### src/rtl/ppf_pkg.sv
`default_nettype none
// ppf_pkg: shared sizing, state encoding and lane helpers for the polyphase front-end scheduler.
package ppf_pkg;

  localparam int NUM_CH = 8;
  localparam int DW     = 32;
  localparam int TAPS   = 4;

  localparam int CNT_W = $clog2(NUM_CH);
  localparam int TAP_W = (TAPS > 1) ? $clog2(TAPS) : 1;
  localparam int BLK_W = NUM_CH * DW;

  typedef enum logic [1:0] {
    IDLE    = 2'd0,
    COLLECT = 2'd1,
    FLUSH   = 2'd2
  } state_t;

  function automatic int lane_lsb(input int k);
    return k * DW;
  endfunction

endpackage
`default_nettype wire

### src/rtl/ppf_lat_track.sv
`default_nettype none
// ppf_lat_track: fixed-latency valid pipe behind the filter bank plus a wrapping spectrum counter.
module ppf_lat_track #(
  parameter int PIPE_LAT = 6,
  parameter int FCNT_W   = 16
) (
  input  logic              clk,
  input  logic              rst_n,
  input  logic              blk_valid,
  output logic              spec_valid,
  output logic [FCNT_W-1:0] frame_cnt,
  output logic              pipe_busy
);

  logic [PIPE_LAT-1:0] pipe;

  always_ff @(posedge clk or negedge rst_n) begin
    if (!rst_n) begin
      pipe      <= '0;
      frame_cnt <= '0;
    end else begin
      pipe <= (pipe << 1) | PIPE_LAT'(blk_valid);
      if (pipe[PIPE_LAT-1]) begin
        frame_cnt <= frame_cnt + 1'b1;
      end
    end
  end

  assign spec_valid = pipe[PIPE_LAT-1];
  assign pipe_busy  = |pipe;

endmodule
`default_nettype wire

### src/rtl/ppf_sched.sv
`default_nettype none
// ppf_sched: commutates a serial complex stream into NUM_CH-lane blocks, strobes the filter bank
// and drains its taps with zero blocks on flush.
module ppf_sched
  import ppf_pkg::*;
#(
  parameter int PIPE_LAT = 6,
  parameter int FCNT_W   = 16
) (
  input  logic              clk_i,
  input  logic              rstn_i,
  input  logic              enable_i,
  input  logic              flush_i,
  input  logic              s_valid_i,
  input  logic [DW-1:0]     s_data_i,
  output logic              s_ready_o,
  output logic [BLK_W-1:0]  blk_data_o,
  output logic              blk_valid_o,
  output logic              spec_valid_o,
  output logic [FCNT_W-1:0] frame_cnt_o,
  output logic              busy_o
);

  state_t           state;
  logic [CNT_W-1:0] cnt;
  logic [TAP_W-1:0] fcnt;
  logic             flush_pend;
  logic [DW-1:0]    shadow [NUM_CH];
  logic [BLK_W-1:0] blk_data;
  logic             blk_valid;
  logic             s_ready;
  logic             hs;
  logic             blk_done;
  logic             pipe_busy;
  logic [BLK_W-1:0] full_blk;

  assign hs       = s_valid_i & s_ready;
  assign blk_done = hs && (cnt == CNT_W'(NUM_CH - 1));

  // The final sample of a block lands in lane 0 straight from the input, so the
  // strobe follows the last handshake by a single cycle.
  always_comb begin
    full_blk = '0;
    for (int k = 1; k < NUM_CH; k++) begin
      full_blk[lane_lsb(k) +: DW] = shadow[k];
    end
    full_blk[DW-1:0] = s_data_i;
  end

  always_ff @(posedge clk_i or negedge rstn_i) begin
    if (!rstn_i) begin
      state      <= IDLE;
      cnt        <= '0;
      fcnt       <= '0;
      flush_pend <= 1'b0;
      blk_data   <= '0;
      blk_valid  <= 1'b0;
      s_ready    <= 1'b0;
      for (int k = 0; k < NUM_CH; k++) begin
        shadow[k] <= '0;
      end
    end else begin
      blk_valid <= 1'b0;
      case (state)
        IDLE: begin
          if (flush_i) begin
            state <= FLUSH;
            fcnt  <= '0;
          end else if (enable_i) begin
            state   <= COLLECT;
            s_ready <= 1'b1;
          end
        end

        COLLECT: begin
          if (flush_i) begin
            flush_pend <= 1'b1;
          end
          if (hs) begin
            shadow[CNT_W'(NUM_CH - 1) - cnt] <= s_data_i;
            cnt                              <= cnt + 1'b1;
          end
          if (blk_done) begin
            blk_data  <= full_blk;
            blk_valid <= 1'b1;
          end
          // Mode changes only happen on a block boundary; a pending flush beats a disable.
          if (blk_done || (cnt == '0 && !hs)) begin
            if (flush_pend || flush_i) begin
              state      <= FLUSH;
              fcnt       <= '0;
              flush_pend <= 1'b0;
              s_ready    <= 1'b0;
            end else if (!enable_i) begin
              state   <= IDLE;
              s_ready <= 1'b0;
            end
          end
        end

        FLUSH: begin
          blk_data  <= '0;
          blk_valid <= 1'b1;
          fcnt      <= fcnt + 1'b1;
          if (fcnt == TAP_W'(TAPS - 1)) begin
            state <= IDLE;
            cnt   <= '0;
          end
        end

        default: begin
          state   <= IDLE;
          s_ready <= 1'b0;
        end
      endcase
    end
  end

  ppf_lat_track #(
    .PIPE_LAT (PIPE_LAT),
    .FCNT_W   (FCNT_W)
  ) u_lat (
    .clk        (clk_i),
    .rst_n      (rstn_i),
    .blk_valid  (blk_valid),
    .spec_valid (spec_valid_o),
    .frame_cnt  (frame_cnt_o),
    .pipe_busy  (pipe_busy)
  );

  assign s_ready_o   = s_ready;
  assign blk_data_o  = blk_data;
  assign blk_valid_o = blk_valid;
  assign busy_o      = (state != IDLE) | pipe_busy;

endmodule
`default_nettype wire

### config.mk
export PLATFORM = ihp-sg13g2
export DESIGN_NAME = ppf_sched
export DESIGN_NICKNAME = d
export VERILOG_FILES = /design/src/rtl/ppf_pkg.sv /design/src/rtl/ppf_lat_track.sv /design/src/rtl/ppf_sched.sv
export SDC_FILE = /design/constraint.sdc
export NUM_CORES = 1
export LEC_CHECK = 0
export BUFFER_PORTS_ARGS = -buffer_cell sg13g2_buf_2
export CELL_PAD_IN_SITES_DETAIL_PLACEMENT = 2
export CELL_PAD_IN_SITES_GLOBAL_PLACEMENT = 2
export CORE_MARGIN = 20
export CORE_UTILIZATION = 43
export DETAILED_ROUTE_END_ITERATION = 8
export PLACE_DENSITY_LB_ADDON = 0.1
export SYNTH_ARGS = -nofsm -noshare
export SYNTH_HDL_FRONTEND = slang
export SYNTH_HIERARCHICAL = 1
export SYNTH_SLANG_ARGS = --single-unit
export TNS_END_PERCENT = 5
### constraint.sdc
create_clock -name clk_i -period 3.28 [get_ports clk_i]
set_input_delay 0.328 -clock clk_i [delete_from_list [all_inputs] [get_ports clk_i]]
set_output_delay 0.328 -clock clk_i [all_outputs]
set_load 0.02 [all_outputs]
* Yosys cells after proc, flatten, opt, wreduce, memory -nomap -nowiden
Cells that the tools add are included.
Word-level totals: bits of input ports 37, word-level logic and storage cells 90, output and inout bits 276, register bits after elaboration 544
Cells by class: bitwise logic cells 5, eq/ne operators 14, reduce and logical (&&, ||, !) cells 18, mux-type cells 30, order comparisons 2, $add $sub $neg 4
Operators by type and width (count):
- 256-bit case mux with 2 select lines | 1
- 256-bit bitwise mux | 1
- 256-bit two-way mux | 1
- 32-bit demux with 3-bit select | 1
- 32-bit two-way mux | 1
- 2-bit two-way mux | 9
- 16-bit by 1-bit adder with 16-bit output (second input constant) | 1
- 2-bit != test (second input constant) | 8
- 2-bit case mux with 3 select lines | 2
- 1-bit two-way mux | 9
- 4-bit AND reduction | 2
- 3-bit two-way mux | 2
- 3-bit != test (second input constant) | 2
- 6-bit by 1-bit bitwise OR with 6-bit output | 1
- 3-bit case mux with 2 select lines | 1
- 6-bit OR reduction | 1
- 5-bit AND reduction | 1
- 2-bit == test (second input constant) | 2
- 4-bit >= comparator (second input constant) | 1
- 4-bit by 1-bit < comparator with 1-bit output (second input constant) | 1
- 3-bit NOT with 4-bit output | 1
- 2-bit AND reduction | 2
- 2-bit nonzero test | 2
- 3-bit by 1-bit adder with 3-bit output (second input constant) | 1
- 16 further kinds | 19

* Logic depth before layout (Yosys ltp)
Gate-level depths: netlist of run 1.
depth in word-level cells 7, depth in mapped cells 8, depth with buffers taken out 4

* By module
Netlist of run 1, hierarchy kept.
Modules (own cells, without submodules):
- ppf_sched | seq. area each 24004.5 um2, cells each 1696, instances 1, area each 36326.1 um2
- ppf_lat_track | seq. area each 1077.8 um2, cells each 65, instances 1, area each 1545.9 um2

* Least setup slack after synthesis of run 1
No wires, ideal clock.
kind reg-to-reg, start point register state[0], end point register shadow (netlist bit full_blk[161]), cell stages (with the launch flop) 8, setup time 0.122 ns, path slack 2.008 ns, period minus slack after synthesis 1.272 ns, buffers on the path 3, arrival 1.150 ns, data required time 3.158 ns, cells stage by stage dfrbpq_1 > buf_16 > nor2b_2 > nand4_1 > buf_4 > nor3_2 > buf_8 > mux2_1
Between the ends: longest elaborated chain between the ends 2
Ends and longest elaborated chain:
- start, declared | RTL line ppf_sched.sv:24 | state_t state;
- start signal, assigned | RTL line ppf_sched.sv:52 | state <= IDLE;
- start signal, assigned | RTL line ppf_sched.sv:67 | state <= FLUSH;
- start signal, assigned | RTL line ppf_sched.sv:70 | state <= COLLECT;
- 2-bit by 1-bit == test with 1-bit output | RTL line ppf_sched.sv:64 | case (state)
- 2-bit AND reduction (no line)
- end signal, assigned by index | RTL line ppf_sched.sv:80 | shadow[CNT_W'(NUM_CH - 1) - cnt] <= s_data_i;
- end, declared | RTL line ppf_sched.sv:28 | logic [DW-1:0] shadow [NUM_CH];
No other way between the ends. A chain may end at the register's enable or synchronous reset.

* Worst setup path in the final report of run 1
start point register state[0], end point register shadow (netlist bit full_blk[246])
Same word-level chain as after synthesis.

==> results.ini, run 1 <==
[clocking]
cts_setup_buffers=0
cts.sinks=512
cts_buffers=81
clock_path_buffers=3
cts_resized=0
cts_hold_buf=0
cts_tree=built
ctsHtreeMaxLevel=4
clkTransAtPathRegs_ns=0.02
clock_latency_ns=0.32
root_buffer=buf_16

[grt]
grt_usage_pct=9.76
gr-total-overflow=0
grt_pass1_wl_mm=128
grt_pass1_vias=16100
grt_max_degree=17
grt_antenna_before_repair=0

[sta]
drv_fanout=1
period_minus_slack_ns=2.06
layout_worst_path_cycle_share_pct=62.9
rsz0062_at_grt=false
tns_ns=0
maxSlewViolCount=0
finalHoldViolations=0
setup_violations=0
worst_slew_pin_slew_ns=0.574
fmaxAchievable_ghz=0.484
maxSlewHeadroom_pct=77.1
fin_skew_ns=0.00934

[synthesis]
synthMostInstantiatedCell=nand2_1
synth_common_cells=nand2_1 (523), dfrbpq_1 (512), o21ai_1 (263)
synthFlopType=dfrbpq_1
ys_top_cells_by_area=dfrbpq_1 (66%), mux2_1 (11%), nand2_1 (10%)
synth_top_cell_area_share_pct=66.2
syn_inst=1761
mappedNetlistArea_mm2=0.0379
ys_seq_area_share_pct=66.2
synthesis.nets=1798
ys_types=30
synth_comb_area_leader=simple AND/OR/NAND/NOR gates
synth.ff_latch_count=512
synth_area_per_cell_um2=21.5
synth_largest_area_cell=dfrbpq_1
synth_mux_area_share_pct=10.7
synth-simple-area-share_pct=11.5
yosysWarnings=4
synth_xor_area_share_pct=0.652
synth_compound_area_share_pct=6.49

[place]
place_area_mm2=0.0409
io_buffers=312
gp_congestion=0.536
post-dp-hpwl_mm=65.6

[detailed_routing]
wl_metal2_mm=48.3
wl_metal4_um=377
drt_wl_total_mm=85.9
highest-signal-layer=Metal4
metal3WireLength_mm=37.2
drc_errors=0
firstDrtPassIters=6
vias=14200
first_iter_violations=514
viasPerCell=6.31
drtAntennaViolNets=0
wl_per_cell_um=38.1

[power]
power_density_mw_per_mm2=344
ir_worst_vdd_mv=15.2
leakagePower_nw=2860

[floorplan]
rows=77
die_width_um=337
start_util_pct=43.9
design.core.area_mm2=0.0862
io_pins=313
tapCellCount=0
dieArea_mm2=0.113
chipHeight_um=337

[critical_path]
crit_arrival_ns=2.26
crit_fanout=8
end_kind=flip-flop
crit_slowest_cell=nor2b_1
critPathLaunchType=flip-flop
worstPathRequired_ns=3.47
path_cells=nor2b_2 > nand4_1 > nor2b_1 > buf_2 > buf_1 > mux2_1
crit_type=reg -> reg
cpPeakStageDelay_ns=0.51

[layout]
design_area_mm2=0.0446
syn2layout_area_growth_pct=17.8
n_antenna_cell=0
nets=2294
layout-drive-gt1-share_pct=18.3

[job]
cap_violations=0

[status]
status=complete, but fails checks
violations=max-fanout violations

[min_path]
min_path_type=reg -> reg

-- report_power, final --
group / switching, mW / internal [mW] / total [mW]
Combinational: 0.605 / 0.282 / 0.887
Clock: 1.85 / 3.59 / 5.44
Sequential: 0.146 / 8.86 / 9.00
-- critical path, delay by kind of cell (launching register included) --
family / cells / cell delay [ns]
buf+inv: 2 / 0.44
simple gates: 3 / 1.04
flops: 1 / 0.27
mux: 1 / 0.20
-- cells by family (layout without fill, tap and decap cells) --
kind of cell,after synthesis,count (layout)
AO/OA/AOI/OAI,270,270
XOR/XNOR,17,17
buffers and inverters,158,652
flip-flops,512,512
multiplexers,224,224
AND/OR/NAND/NOR,580,580
-- sequential cells by signal, indices dropped and copies added, names as in the netlist --
name	flops
blk_data_o	256
blk_valid_o	1
cnt	3
fcnt	2
flush_pend	1
full_blk	224
s_ready_o	1
state	2
u_lat/frame_cnt	16
u_lat/pipe	6
-- cell type report --
cell class              instances  area (um2)
fillers                      4946       41600
flip-flops and latches        512       25100
multi-input cells            1091       11100
repair buffers                562        4690
clock buffers                  81        3670
inverters                       9        49.0
-- layer usage --
metal   global-route usage (%)  vias up
Metal1                       -     7281
Metal2                    24.7     6900
Metal3                    15.3       50
Metal4                       0        0
Metal5                       0        -
-- stage by stage --
| stage | utilization, % | std cells | worst slack (ns) | power (mW) | hold WS, ns |
|---|---|---|---|---|---|
| after floorplan | - | 1761 | 2.01 | 9.53 | 0.193 |
| after global placement | 47.5 | 2174 | 1.27 | 9.92 | 0.198 |
| after detailed placement | 47.5 | 2174 | 1.16 | 9.96 | 0.199 |
| after CTS | 51.8 | 2255 | 1.17 | 15.4 | 0.192 |
| after global routing | 51.8 | 2255 | 1.02 | 15.7 | 0.203 |
| final | 51.8 | 2255 | 1.22 | 15.3 | 0.207 |
-- final timing paths --
path                                              to               startpoint  depth (start not counted)  slack (ns)
setup reg to reg           full_blk[246]$_DFFE_PN0P_     state[0]$_DFFE_PN0P_                          6        1.22
setup / recovery           full_blk[246]$_DFFE_PN0P_     state[0]$_DFFE_PN0P_                          6        1.22
min in group asynchronous   full_blk[87]$_DFFE_PN0P_                   rstn_i                          2        0.44
max in group asynchronous  full_blk[169]$_DFFE_PN0P_                   rstn_i                          6        1.88
hold / removal               u_lat/pipe[5]$_DFF_PN0_  u_lat/pipe[4]$_DFF_PN0_                          0        0.21
hold reg to reg              u_lat/pipe[5]$_DFF_PN0_  u_lat/pipe[4]$_DFF_PN0_                          0        0.21
-- cells in the final DEF (no fill, tap or decap), drive strengths merged --
cell      n
nand2   524
xor2      4
buf     643
nor2b     5
nand4     5
xnor2    13
nor3     12
nand2b    2
a22oi     1
nor4      2
or2       1
or3       2
o21ai   263
nand3     9
a21oi     4
dfrbpq  512
and2      5
mux2    224
a21o      2
nor2     12
inv       9
and4      1
(Power assumes the default switching activity.)
==> run 2, diff against run 1 <==
--- a/config.mk
+++ b/config.mk
@@ -5,11 +5,12 @@
 export SDC_FILE = /design/constraint.sdc
 export NUM_CORES = 1
 export LEC_CHECK = 0
+export ABC_AREA = 1
 export BUFFER_PORTS_ARGS = -buffer_cell sg13g2_buf_2
 export CELL_PAD_IN_SITES_DETAIL_PLACEMENT = 2
 export CELL_PAD_IN_SITES_GLOBAL_PLACEMENT = 2
 export CORE_MARGIN = 20
-export CORE_UTILIZATION = 43
+export CORE_UTILIZATION = 39
 export DETAILED_ROUTE_END_ITERATION = 8
 export PLACE_DENSITY_LB_ADDON = 0.1
 export SYNTH_ARGS = -nofsm -noshare
==> constraint.sdc (replaced) <==
create_clock -name clk_i -period 1.9 [get_ports clk_i]
set_input_delay 0.19 -clock clk_i [delete_from_list [all_inputs] [get_ports clk_i]]
set_output_delay 0.19 -clock clk_i [all_outputs]
set_load 0.02 [all_outputs]
==> results.ini, run 2 <==
[clocking]
cts_setup_buffers=0  ; unchanged
ctsHtreeMaxLevel=4  ; unchanged
cts_tree=built  ; unchanged
cts.sinks=512  ; unchanged
clock_latency_ns=0.36  ; was 0.32 ns
root_buffer=buf_16  ; unchanged
clkTransAtPathRegs_ns=0.02  ; about the same
cts_resized=0  ; unchanged
cts_buffers=81  ; unchanged
clock_path_buffers=3  ; unchanged
cts_hold_buf=0  ; unchanged

[job]
cap_violations=0  ; unchanged

[critical_path]
path_cells=inv_8 > nor2_2 > nand2_2 > inv_4 > buf_1 > nand3_1 > buf_1 > buf_1 > o21ai_1  ; was nor2b_2 > nand4_1 > nor2b_1 > buf_2 > buf_1 > mux2_1
cpPeakStageDelay_ns=0.29  ; was 0.51 ns
crit_slowest_cell=nand3_1  ; was nor2b_1
crit_top_cell=buf_1
crit_type=reg -> reg  ; unchanged
reg2reg_slack_ns=0.23  ; was 1.22 ns
r2r_cells=9  ; was 6
worstPathRequired_ns=2.12  ; was 3.47 ns
crit_arrival_ns=1.89  ; was 2.26 ns
r2r-start=state[0]$_DFFE_PN0P_  ; unchanged
critPathLaunchType=flip-flop  ; unchanged
crit_family=buffers and inverters  ; was simple AND/OR/NAND/NOR gates
path_buf_inv=5  ; was 2
crit_fanout=8  ; unchanged
timing.rr.end=full_blk[116]$_DFFE_PN0P_  ; was full_blk[246]$_DFFE_PN0P_
end_kind=flip-flop  ; unchanged

[detailed_routing]
wl_per_cell_um=35.7  ; was 38.1 um
firstDrtPassIters=4  ; was 6
viasPerCell=5.94  ; was 6.31
wl_metal4_um=400  ; was 377 um
drtAntennaViolNets=0  ; unchanged
drc_errors=0  ; unchanged
metal3WireLength_mm=45.6  ; was 37.2 mm
wl_metal2_mm=44.0  ; was 48.3 mm
vias=15000  ; was 14200
first_iter_violations=541  ; was 514
drt_wl_total_mm=90.0  ; was 85.9 mm

[synthesis]
synth_common_cells=dfrbpq_1 (512), o21ai_1 (487), nand2_1 (305)  ; was nand2_1 (523), dfrbpq_1 (512), o21ai_1 (263)
synth_largest_area_cell=dfrbpq_1  ; unchanged
yosysWarnings=4  ; unchanged
synthMostInstantiatedCell=dfrbpq_1  ; was nand2_1
synthFlopType=dfrbpq_1  ; unchanged
ys_types=28  ; was 30
ys_top_cells_by_area=dfrbpq_1 (66%), o21ai_1 (12%), nand2_1 (5.8%)  ; was dfrbpq_1 (66%), mux2_1 (11%), nand2_1 (10%)
synth.ff_latch_count=512  ; unchanged
syn_inst=1959  ; was 1761
synthesis.nets=1996  ; was 1798
ys_seq_area_share_pct=65.8  ; was 66.2%
synth_area_per_cell_um2=19.4  ; was 21.5 um2
synth_top_cell_area_share_pct=65.8  ; was 66.2%
mappedNetlistArea_mm2=0.0381  ; was 0.0379 mm2

[floorplan]
dieArea_mm2=0.124  ; was 0.113 mm2
design.core.area_mm2=0.0955  ; was 0.0862 mm2
start_util_pct=39.9  ; was 43.9%
rows=81  ; was 77
io_pins=313  ; unchanged
tapCellCount=0  ; unchanged
die_width_um=353  ; was 337 um
chipHeight_um=353  ; was 337 um

[grt]
gr-total-overflow=0  ; unchanged
grt_pass1_vias=17100  ; was 16100
grt_max_degree=17  ; unchanged
grt_antenna_before_repair=0  ; unchanged
grt_pass1_wl_mm=133  ; was 128 mm
grt_usage_pct=9.40  ; was 9.76%

[power]
ir_worst_vdd_mv=12.7  ; was 15.2 mV
power_mw=29.0  ; was 15.3 mW
power_density_mw_per_mm2=646  ; was 344 mW/mm2
p_clk_share_pct=32.6  ; was 35.5%
p_sw_share_pct=19.9  ; was 17.0%
leakagePower_nw=3390  ; was 2860 nW
p_switching_mw=5.76  ; was 2.60 mW
p_comb_share_pct=10.0  ; was 5.8%
p_int_mw=23.2  ; was 12.7 mW
seqPwrFrac_pct=57.4  ; was 58.7%

[place]
io_buffers=312  ; unchanged
pre_cts_ws_ns=0.124  ; was 1.16 ns
place_area_mm2=0.0411  ; was 0.0409 mm2
post-dp-hpwl_mm=69.2  ; was 65.6 mm
gp_congestion=0.530  ; was 0.536
place_inst=2442  ; was 2174

[sta]
fmaxAchievable_ghz=0.597  ; was 0.484 GHz
fin_skew_ns=0.0413  ; was 0.00934 ns
maxSlewHeadroom_pct=84.6  ; was 77.1%
worst_hold_slack_ns=0.112  ; was 0.207 ns
setup_slack_ns=0.226  ; was 1.22 ns
maxSlewViolCount=0  ; unchanged
worst_slew_pin_slew_ns=0.386  ; was 0.574 ns
drv_fanout=1  ; unchanged
layout_worst_path_cycle_share_pct=88.1  ; was 62.9%
finalHoldViolations=0  ; unchanged
rsz0062_at_grt=false  ; unchanged
setup_violations=0  ; unchanged
tns_ns=0  ; unchanged
period_minus_slack_ns=1.67  ; was 2.06 ns

[layout]
n_antenna_cell=0  ; unchanged
largest_reg_flops=256  ; unchanged
syn2layout_area_growth_pct=17.6  ; was 17.8%
nets=2562  ; was 2294
final_util_pct=46.9  ; was 51.8%
instances_no_fill=2523  ; was 2255
layout_common_cells=dfrbpq_1 (512), o21ai_1 (487), buf_2 (330), nand2_1 (305), inv_1 (271)  ; was nand2_1 (523), dfrbpq_1 (512), buf_2 (322), o21ai_1 (263), buf_1 (238)
design_area_mm2=0.0448  ; was 0.0446 mm2
layout.cells.most_common=dfrbpq_1  ; was nand2_1
fillers=5911  ; was 4946
layout-drive-gt1-share_pct=25.0  ; was 18.3%

[min_path]
worstHoldStart=enable_i  ; was u_lat/pipe[4]$_DFF_PN0_
hold_depth=3  ; was 0
min_to=s_ready_o$_DFFE_PN0P_  ; was u_lat/pipe[5]$_DFF_PN0_
min_path_type=in -> reg  ; was reg -> reg

[status]
violations=max-fanout violations  ; unchanged
status=complete, but fails checks  ; unchanged

-- run 2: cell count changes in the layout (fill, tap and decap cells not counted), sizes merged, moves of 4 or more --
cell / delta
inv: +265
mux2: -224
o21ai: +224
buf: +32
nand2: -17
nor3: -9
xnor2: -8
nor2: +7
nand3: +5
a21oi: +4
and2: -4
-- run 2: worst register-to-register path, stage by stage, from the launching register on --
cell,delay [ns]
dfrbpq_1,0.28
inv_8,0.05
nor2_2,0.08
nand2_2,0.10
inv_4,0.04
buf_1,0.15
nand3_1,0.29
buf_1,0.25
buf_1,0.20
o21ai_1,0.13
-- run 2: worst max path at each step --
stage                                       start                               to  slack, ns  cells past startpoint
after floorplan           u_lat/pipe[5]$_DFF_PN0_  u_lat/frame_cnt[15]$_DFFE_PN0P_       0.47                      6
after global placement                  s_valid_i        full_blk[116]$_DFFE_PN0P_       0.23                     10
after detailed placement                s_valid_i        full_blk[119]$_DFFE_PN0P_       0.12                     10
after CTS                    state[0]$_DFFE_PN0P_        full_blk[116]$_DFFE_PN0P_       0.13                      9
after global routing      u_lat/pipe[5]$_DFF_PN0_  u_lat/frame_cnt[15]$_DFFE_PN0P_      0.004                      6
final                        state[0]$_DFFE_PN0P_        full_blk[116]$_DFFE_PN0P_       0.23                      9
-- run 2: kinds of logic (layout without fill, tap and decap cells) --
group	count (synthesis)	in the layout	share of synthesized area, %
AO/OA/AOI/OAI	496	496	11.8
XOR/XNOR	9	9	0.343
buffers and inverters	385	949	9.24
flip-flops	512	512	65.8
AND/OR/NAND/NOR	557	557	12.8
-- run 2: final cells by class --
cell class,instances,area [um2],area share (%)
Clock buffer,81,3670,8.20
Sequential cell,512,25100,56.0
Timing Repair Buffer,594,5040,11.3
Multi-Input combinational cell,1062,9490,21.2
Inverter,274,1510,3.37
-- run 2: routing by layer --
metal,part of all wire (%),global-route usage [%],vias to the layer above
Metal4,0.44,0.0340,0
Metal5,0,0,-
Metal3,51,17.2,54
Metal2,49,20.6,7176
Metal1,-,-,7758
-- run 2: power groups by stage --
stage | clock network [mW] | logic (mW) | registers (mW)
5_1_grt | 9.92 | 3.26 | 16.7
6_report | 9.44 | 2.89 | 16.6
3_5_place_dp | 0 | 2.91 | 16.7
3_3_place_gp | 0 | 2.81 | 16.7
4_1_cts | 9.53 | 2.94 | 16.6
2_1_floorplan | 0 | 2.95 | 16.6
